File: config.mk
export PLATFORM = ihp-sg13g2
export DESIGN_NAME = preif_fetch
export DESIGN_NICKNAME = d
export VERILOG_FILES = /design/src/rtl/preif_fetch.sv
export SDC_FILE = /design/constraint.sdc
export NUM_CORES = 1
export LEC_CHECK = 0
export ABC_AREA = 1
export BUFFER_PORTS_ARGS = -buffer_cell sg13g2_buf_2
export CAP_MARGIN = 20
export CORE_MARGIN = 20
export CORE_UTILIZATION = 50
export CTS_CLUSTER_DIAMETER = 80
export DETAILED_ROUTE_END_ITERATION = 12
export GPL_TIMING_DRIVEN = 0
export PLACE_DENSITY = 0.78
export SETUP_SLACK_MARGIN = 0.1
export SYNTH_ARGS = -nofsm -noshare
export SYNTH_HDL_FRONTEND = slang
export SYNTH_SLANG_ARGS = --single-unit
File: constraint.sdc
create_clock -name clock_i -period 7.05 [get_ports clock_i]
set_clock_uncertainty 0.15 [all_clocks]
set_input_delay 1.0575 -clock clock_i [delete_from_list [all_inputs] [get_ports clock_i]]
set_output_delay 1.0575 -clock clock_i [all_outputs]
set_load 0.05 [all_outputs]
File: src/rtl/preif_fetch.sv
// Instruction fetch stage ahead of IF: issues one outstanding memory request at a time,
// follows redirects and reports misaligned fetch addresses as an exception.
module preif_fetch #(
    parameter logic [31:0] RESET_PC = 32'hBFC0_0000,
    parameter int unsigned ADEL_BIT = 4
) (
    input  logic        clock_i,
    input  logic        reset_i,
    input  logic [3:0]  stall_i,
    input  logic        branch_enable_i,
    input  logic [31:0] branch_target_i,
    input  logic        exception_i,
    input  logic [31:0] exception_target_i,
    output logic        inst_req_o,
    output logic [31:0] inst_addr_o,
    input  logic        inst_addr_ok_i,
    input  logic        inst_data_ok_i,
    input  logic [31:0] inst_rdata_i,
    output logic [31:0] postif_pc_o,
    output logic [31:0] postif_inst_o,
    output logic [31:0] postif_exception_type_o,
    output logic        postif_inst_ren_o,
    output logic        postif_inst_ok_o,
    output logic        postif_inst_valid_o
);

    typedef enum logic [1:0] {StIdle, StReq, StWait} state_t;

    state_t      r_state;
    state_t      w_state_next;
    logic [31:0] r_pc;
    logic [31:0] r_req_pc;
    logic        r_discard;
    logic        r_adel_done;

    logic        w_stall;
    logic        w_redirect;
    logic [31:0] w_target;
    logic        w_handshake;
    logic        w_data_ret;
    logic [31:0] w_pc_next;
    logic        w_pc_next_ok;
    logic        w_deliver;
    logic        w_adel;
    logic [31:0] w_adel_flags;

    assign w_stall      = |stall_i;
    assign w_redirect   = exception_i | branch_enable_i;
    assign w_target     = exception_i ? exception_target_i : branch_target_i;
    assign w_handshake  = (r_state == StReq) & inst_addr_ok_i;
    assign w_data_ret   = (r_state == StWait) & inst_data_ok_i;
    assign w_pc_next    = w_redirect  ? w_target :
                          w_handshake ? r_pc + 32'd4 : r_pc;
    assign w_pc_next_ok = (w_pc_next[1:0] == 2'b00);
    // A return that coincides with a redirect belongs to the abandoned path.
    assign w_deliver    = w_data_ret & ~r_discard & ~w_redirect;
    assign w_adel       = (r_state == StIdle) & (r_pc[1:0] != 2'b00) & ~r_adel_done & ~w_stall;
    assign w_adel_flags = 32'd1 << ADEL_BIT;

    assign inst_addr_o       = r_pc;
    assign postif_inst_ren_o = inst_req_o & inst_addr_ok_i;
    assign postif_inst_ok_o  = inst_data_ok_i;

    always_ff @(posedge clock_i or posedge reset_i) begin
        if (reset_i) begin
            r_state <= StIdle;
        end else begin
            r_state <= w_state_next;
        end
    end

    // Transitions look at the next fetch PC so REQ never presents a misaligned address.
    always_comb begin
        w_state_next = r_state;
        unique case (r_state)
            StIdle: begin
                if (!w_stall && w_pc_next_ok) w_state_next = StReq;
            end
            StReq: begin
                if (w_handshake)        w_state_next = StWait;
                else if (!w_pc_next_ok) w_state_next = StIdle;
            end
            StWait: begin
                if (inst_data_ok_i) begin
                    w_state_next = (!w_stall && w_pc_next_ok) ? StReq : StIdle;
                end
            end
            default: w_state_next = StIdle;
        endcase
    end

    always_comb begin
        inst_req_o = (r_state == StReq);
    end

    always_ff @(posedge clock_i or posedge reset_i) begin
        if (reset_i) begin
            r_pc        <= RESET_PC;
            r_req_pc    <= 32'd0;
            r_discard   <= 1'b0;
            r_adel_done <= 1'b0;
        end else begin
            r_pc <= w_pc_next;
            if (w_handshake) r_req_pc <= r_pc;
            if (w_data_ret) begin
                r_discard <= 1'b0;
            end else if (w_redirect && ((r_state == StWait) || w_handshake)) begin
                r_discard <= 1'b1;
            end
            if (w_redirect)  r_adel_done <= 1'b0;
            else if (w_adel) r_adel_done <= 1'b1;
        end
    end

    always_ff @(posedge clock_i or posedge reset_i) begin
        if (reset_i) begin
            postif_inst_valid_o     <= 1'b0;
            postif_pc_o             <= 32'd0;
            postif_inst_o           <= 32'd0;
            postif_exception_type_o <= 32'd0;
        end else begin
            postif_inst_valid_o <= w_deliver | w_adel;
            if (w_deliver) begin
                postif_pc_o             <= r_req_pc;
                postif_inst_o           <= inst_rdata_i;
                postif_exception_type_o <= 32'd0;
            end else if (w_adel) begin
                postif_pc_o             <= r_pc;
                postif_inst_o           <= 32'd0;
                postif_exception_type_o <= w_adel_flags;
            end
        end
    end

endmodule

==> results of run 1 <==
## routing by layer
metal | vias to the layer above | wire [µm] | global-route usage, %
Metal1 | 3257 | - | -
Metal2 | 2854 | 15600 | 26.5
Metal3 | 145 | 14000 | 17.7
Metal4 | 0 | 1060 | 0.109
Metal5 | - | 0 | 0
## cell usage after synthesis
cell	n	share of area, %
sg13g2_tielo	1	0.062
sg13g2_a22oi_1	21	2.0
sg13g2_nand3b_1	1	0.11
sg13g2_nand2_1	99	6.2
sg13g2_dfrbpq_1	134	56
sg13g2_a221oi_1	30	3.7
sg13g2_nand4_1	5	0.47
sg13g2_inv_2	2	0.12
sg13g2_o21ai_1	169	13
sg13g2_nand2_2	1	0.094
sg13g2_nor2b_1	1	0.078
sg13g2_nand2b_1	1	0.078
sg13g2_nor3_1	4	0.31
sg13g2_nor2_1	32	2.0
sg13g2_nor3_2	8	1.1
sg13g2_buf_1	76	4.7
sg13g2_nand3_1	25	1.9
sg13g2_a21oi_1	4	0.31
sg13g2_inv_1	134	6.3
sg13g2_nor4_1	1	0.094
sg13g2_xnor2_1	6	0.75
## power groups by stage
stage	logic, mW	registers, mW	clock network [mW]
after CTS	0.372	1.20	0.956
after global placement	0.360	1.22	0
after floorplan	0.123	1.33	0
after global routing	0.397	1.21	0.993
final	0.369	1.20	0.951
after detailed placement	0.371	1.21	0
## cell type report
type | count | area (µm²)
fill | 1105 | 6730
multi-input combinational | 408 | 3770
clock inverter | 6 | 32.7
timing repair buffer | 267 | 2310
sequential | 134 | 6560
inverter | 136 | 744
clock buffer | 49 | 1500
buffer | 76 | 552
tie | 31 | 225
## cell families after synthesis
family,count (synthesis),share of synthesized area (%)
AOI/OAI and AO/OA,224,19.2
buffers and inverters,212,11.1
and+or+nand+nor,178,12.5
DFF,134,56.4
xor gates and xnor gates,6,0.748
other,1,0.0624
## through the flow
stage          hold WS, ns  instance area [µm²]  cells
6_report             0.136                15700   1107
5_1_grt              0.153                15700   1107
2_1_floorplan        0.120                11900    785
3_3_place_gp         0.127                13700    990
3_5_place_dp         0.132                14200   1052
4_1_cts              0.141                15700   1107
## path summary, 6_finish.rpt
path                                   from          endpoint  slack, ns  cells past startpoint
setup reg to reg             inst_addr_o[3]   inst_addr_o[31]       4.11                     15
min in group asynchronous           reset_i        r_state[1]       0.97                      3
setup / recovery             inst_addr_o[3]   inst_addr_o[31]       4.11                     15
hold / removal             postif_inst_o[5]  postif_inst_o[5]       0.14                      2
hold reg to reg            postif_inst_o[5]  postif_inst_o[5]       0.14                      2
max in group asynchronous           reset_i      r_req_pc[11]       5.22                      5
## critical path, stage by stage (launching register included)
cell and delay [ns]:
sg13g2_dfrbpq_1 0.22, sg13g2_nand2_2 0.10, sg13g2_nor3_2 0.10, sg13g2_nand4_1 0.26, sg13g2_nor3_2 0.14, sg13g2_nand4_1 0.30, sg13g2_nor3_2 0.15, sg13g2_nand4_1 0.26
sg13g2_nor3_2 0.18, sg13g2_nand4_1 0.26, sg13g2_nor3_2 0.18, sg13g2_nand3_1 0.19, sg13g2_nor3_2 0.12, sg13g2_nand3_1 0.09, sg13g2_nand3_1 0.06, sg13g2_nand2_1 0.05
## state kept, by name, indices dropped and copies added (netlist names)
signal and count:
inst_addr_o 32, postif_exception_type_o 1, postif_inst_o 32, postif_inst_valid_o 1
postif_pc_o 32, r_adel_done 1, r_discard 1, r_req_pc 32
r_state 2
==> flow_summary.ini, run 1 <==
[placement]
placement.setup.worst_slack_ns = 4.14
place.gp.congestion = 0.561
place_hpwl_mm = 24.6
place.port_buffers = 205

[detailed_routing]
drt_first_pass_iters = 4
drt-initial-drc-count = 329
detail_route.vias_per_cell = 5.65
post_drt_wl_per_cell_um = 27.7
antenna_violating_nets_post_route = 0
drt_drc_violations_left = 0
vias = 6256
route.final.wire_length_mm = 30.6

[clock_tree]
h_tree_lvls = 5
ctsHoldBuffers = 0
tritoncts = done
clk_root_buffer_cell = sg13g2_buf_8
post_cts_resized = 0
buffer_depth_of_the_longest_clock_path = 3
cts.repair_timing.setup_buffer_count = 0
numCtsBuffers = 49
cts.reportedPaths.clkPinSlew_ns = 0.02
clock-sinks = 134
insertion_delay_ns = 0.36

[power]
max-vdd-ir-drop_uv = 4130
power.share.clock_pct = 37.7
power_switching_share_pct = 22.9
total_leakage_power_nw = 531
power_report.internal_total_mw = 1.95
switchingPower_mw = 0.579
power_density_over_the_cells_nw_per_um2 = 161
power_frac_seq_pct = 47.7
total_chip_power_mw = 2.53
power.share.combinational_pct = 14.6

[global_route]
grt_antenna_before_repair = 0
maximum_number_of_pins_on_one_net_before_global_route_repair = 17
first_global_vias = 6433
gr-usage-all-layers_pct = 10.8
globalRouteOverflowTotal = 0
global_route_wire_length_before_repair_mm = 44.9

[final_layout]
final_util_pct = 70.0
drive_above_1_share_pct = 23.9
num-nets-final = 1209
diodes = 0
syn_to_final_growth_pct = 34.9
layout.cells.most_common = sg13g2_buf_2
layout.cells.most_common_list = sg13g2_buf_2 (205), sg13g2_o21ai_1 (169), sg13g2_inv_1 (140)

[worst_setup_path]
start_kind = flip-flop
timing_worst_setup_path_type = reg -> reg
timing.critical_path.to_type = flip-flop
critical_path_peak_fanout = 4
cp_data_required_time_ns = 7.14
critPathArrivalTime_ns = 3.03

[synth]
postSynthRegisterBits = 134
ys_seq_area_share_pct = 56.4
synth_cells = 755
syn-cell-area_um2 = 11600
synthesis.area_per_instance_um2 = 15.4
ys_warn_count = 1
post_synth_num_cell_types = 21

[floorplan]
initial_core_util_pct = 51.9
floorplan.io_pins = 238
core_area_um2 = 22400
tapCellCount = 0
dieArea_um2 = 37100
fp.dieW_um = 193
die_h_um = 193
floorplan.rows = 39

[timing]
timing.final.setup_violations = 0
unrepaired_setup_endpoints_after_global_routing = no
max_slew_margin_pct = 84.4
period_needed_ns = 2.94
report.final.hold_viol_count = 0
timing.fmax_mhz = 340
post-route-worst-setup-slack_ns = 4.11
timing_worst_slew_pin_value_ns = 0.392
fanout_violations = 1
maxSlewViolCount = 0
fraction_of_the_cycle_the_final_worst_path_needs_pct = 41.7
setup-tns-final_ns = 0

[min_path]
hold_path_class = reg -> reg

[status]
outcome = finished with violations
failed_checks = max-fanout violations

[run]
max_capacitance_violation_count = 0
Power figures use the tool's default switching activity.
==> run 2, diff against run 1 <==
--- a/config.mk
+++ b/config.mk
@@ -9,11 +9,11 @@
 export BUFFER_PORTS_ARGS = -buffer_cell sg13g2_buf_2
 export CAP_MARGIN = 20
 export CORE_MARGIN = 20
-export CORE_UTILIZATION = 50
+export CORE_UTILIZATION = 47
 export CTS_CLUSTER_DIAMETER = 80
 export DETAILED_ROUTE_END_ITERATION = 12
 export GPL_TIMING_DRIVEN = 0
-export PLACE_DENSITY = 0.78
+export PLACE_DENSITY = 0.77
 export SETUP_SLACK_MARGIN = 0.1
 export SYNTH_ARGS = -nofsm -noshare
 export SYNTH_HDL_FRONTEND = slang
==> constraint.sdc (replaced) <==
create_clock -name clock_i -period 2.4 [get_ports clock_i]
set_clock_uncertainty 0.15 [all_clocks]
set_input_delay 0.36 -clock clock_i [delete_from_list [all_inputs] [get_ports clock_i]]
set_output_delay 0.36 -clock clock_i [all_outputs]
set_load 0.05 [all_outputs]
==> flow_summary.ini, run 2 (same netlist as run 1, synthesis figures left out) <==
[status]
outcome = finished with violations
failed_checks = max-fanout violations, negative setup slack

[worst_setup_path]
timing.critical_path.to_type = flip-flop
worst_path_largest_cell_delay_ns = 0.20
worst-path-stages = 33
critical_path_peak_fanout = 3
start_kind = flip-flop
startpoint_of_the_lowest_slack_register_to_register_path = inst_addr_o[3]
setup.reg_to_reg.worst_slack_ns = -0.56
crit_slowest_cell = sg13g2_dfrbpq_2
timing.reg2reg.worst_path_depth = 33
worst_path_buffer_plus_inverter_count = 24
r2r-end = inst_addr_o[13]
critPathArrivalTime_ns = 3.05
crit_path_frequent_cell = sg13g2_buf_1
worst_path_dominant_cell_family = buffers and inverters
timing_worst_setup_path_type = reg -> reg
cp_data_required_time_ns = 2.49

[final_layout]
fin_cells = 1229
num-nets-final = 1331
final_util_pct = 70.8
diodes = 0
layout.cells.most_common = sg13g2_buf_1
drive_above_1_share_pct = 25.7
layout.cells.most_common_list = sg13g2_buf_1 (229), sg13g2_buf_2 (228), sg13g2_o21ai_1 (169)
syn_to_final_growth_pct = 44.3
stdcell_area_um2 = 16800

[timing]
unrepaired_setup_endpoints_after_global_routing = yes
fanout_violations = 1
report.final.hold_viol_count = 0
period_needed_ns = 2.96
maxSlewViolCount = 0
fraction_of_the_cycle_the_final_worst_path_needs_pct = 123
post-route-worst-setup-slack_ns = -0.558
max_slew_margin_pct = 85.9
timing_worst_slew_pin_value_ns = 0.353
timing.fmax_mhz = 338
timing.final.setup_violations = 18

[placement]
placement.setup.worst_slack_ns = -0.498
dpl-instance-area_um2 = 14200
place.gp.congestion = 0.587
place_inst = 1053
place.port_buffers = 205
place_hpwl_mm = 25.1

[clock_tree]
insertion_delay_ns = 0.37
h_tree_lvls = 5
tritoncts = done
clock-sinks = 134
cts.reportedPaths.clkPinSlew_ns = 0.03
clk_root_buffer_cell = sg13g2_buf_8
buffer_depth_of_the_longest_clock_path = 3
numCtsBuffers = 49

[power]
total_leakage_power_nw = 567
power_density_over_the_cells_nw_per_um2 = 448
total_chip_power_mw = 7.52
max-vdd-ir-drop_uv = 12800

[floorplan]
tapCellCount = 0
core_area_um2 = 23700
fp.dieW_um = 197
dieArea_um2 = 39000
die_h_um = 197
floorplan.rows = 40
initial_core_util_pct = 49.0
floorplan.io_pins = 238

[global_route]
maximum_number_of_pins_on_one_net_before_global_route_repair = 17
global_route_wire_length_before_repair_mm = 51.4
grt_antenna_before_repair = 0
gr-usage-all-layers_pct = 11.7
first_global_vias = 7068
globalRouteOverflowTotal = 0

[min_path]
hold_depth = 3
min_to = postif_inst_o[10]
hold_path.startpoint = inst_rdata_i[10]
hold_path_class = in -> reg

[detailed_routing]
detail_route.vias_per_cell = 5.79
drt_drc_violations_left = 0
post_drt_wl_per_cell_um = 28.4
drt_first_pass_iters = 4
route.final.wire_length_mm = 34.9
vias = 7122
antenna_violating_nets_post_route = 0
drt-initial-drc-count = 517

[run]
max_capacitance_violation_count = 0
[run 2: changes by cell type in the layout (fill, tap and decap cells not counted), sizes merged]
cell | before | now
buf | 392 | 508
dlygate4sd3 | 0 | 6
[run 2: worst min-delay path, stage by stage]
cell and delay (ns):
sg13g2_buf_2 0.06, sg13g2_inv_1 0.03, sg13g2_o21ai_1 0.06
[run 2: power breakdown]
part / switching [mW] / internal [mW]
Sequential: 0.122 / 3.42
Clock: 0.841 / 1.98
Combinational: 0.811 / 0.342
[run 2: final cells by class]
cell class	count	area, µm²
plain buffers	76	552
clock buffers	49	1500
clock inverters	6	32.7
fillers	1092	6940
inverters	136	767
multi-input cells	408	3830
flip-flops and latches	134	6570
tie cells	31	225
repair buffers	389	3310
[run 2: timing repair]
action	in CTS	in global routing
hold buffers	4	2
setup buffers	96	19
endpoints found under the setup margin	9	20
pin swaps	15	26
hold endpoints to repair	4	2
gates cloned	0	0
gates resized for setup	18	33
[run 2: per-layer routing]
metal   global-route usage, %  part of all wire [%]  wire, µm
Metal3                   18.0                    43     15100
Metal5                      0                     0         0
Metal4                   1.23                   7.4      2590
Metal2                   29.1                    49     17200
[run 2: how the worst max path moves through the flow]
stage / from / to / slack (ns)
after floorplan: inst_addr_o[2] / inst_addr_o[31] / -0.09
after global placement: inst_addr_o[3] / inst_addr_o[31] / -0.46
after global routing: inst_addr_o[3] / inst_addr_o[13] / -0.70
final: inst_addr_o[3] / inst_addr_o[13] / -0.56
after CTS: inst_addr_o[3] / inst_addr_o[31] / -0.16
after detailed placement: inst_addr_o[3] / inst_addr_o[31] / -0.50
[run 2: per-stage QoR]
stage	setup TNS (ns)	hold slack [ns]
6_report	-6.69	0.0215
2_1_floorplan	-0.178	0.120
3_5_place_dp	-2.43	0.132
5_1_grt	-8.89	0.00390
3_3_place_gp	-2.12	0.127
4_1_cts	-1.03	0.000782
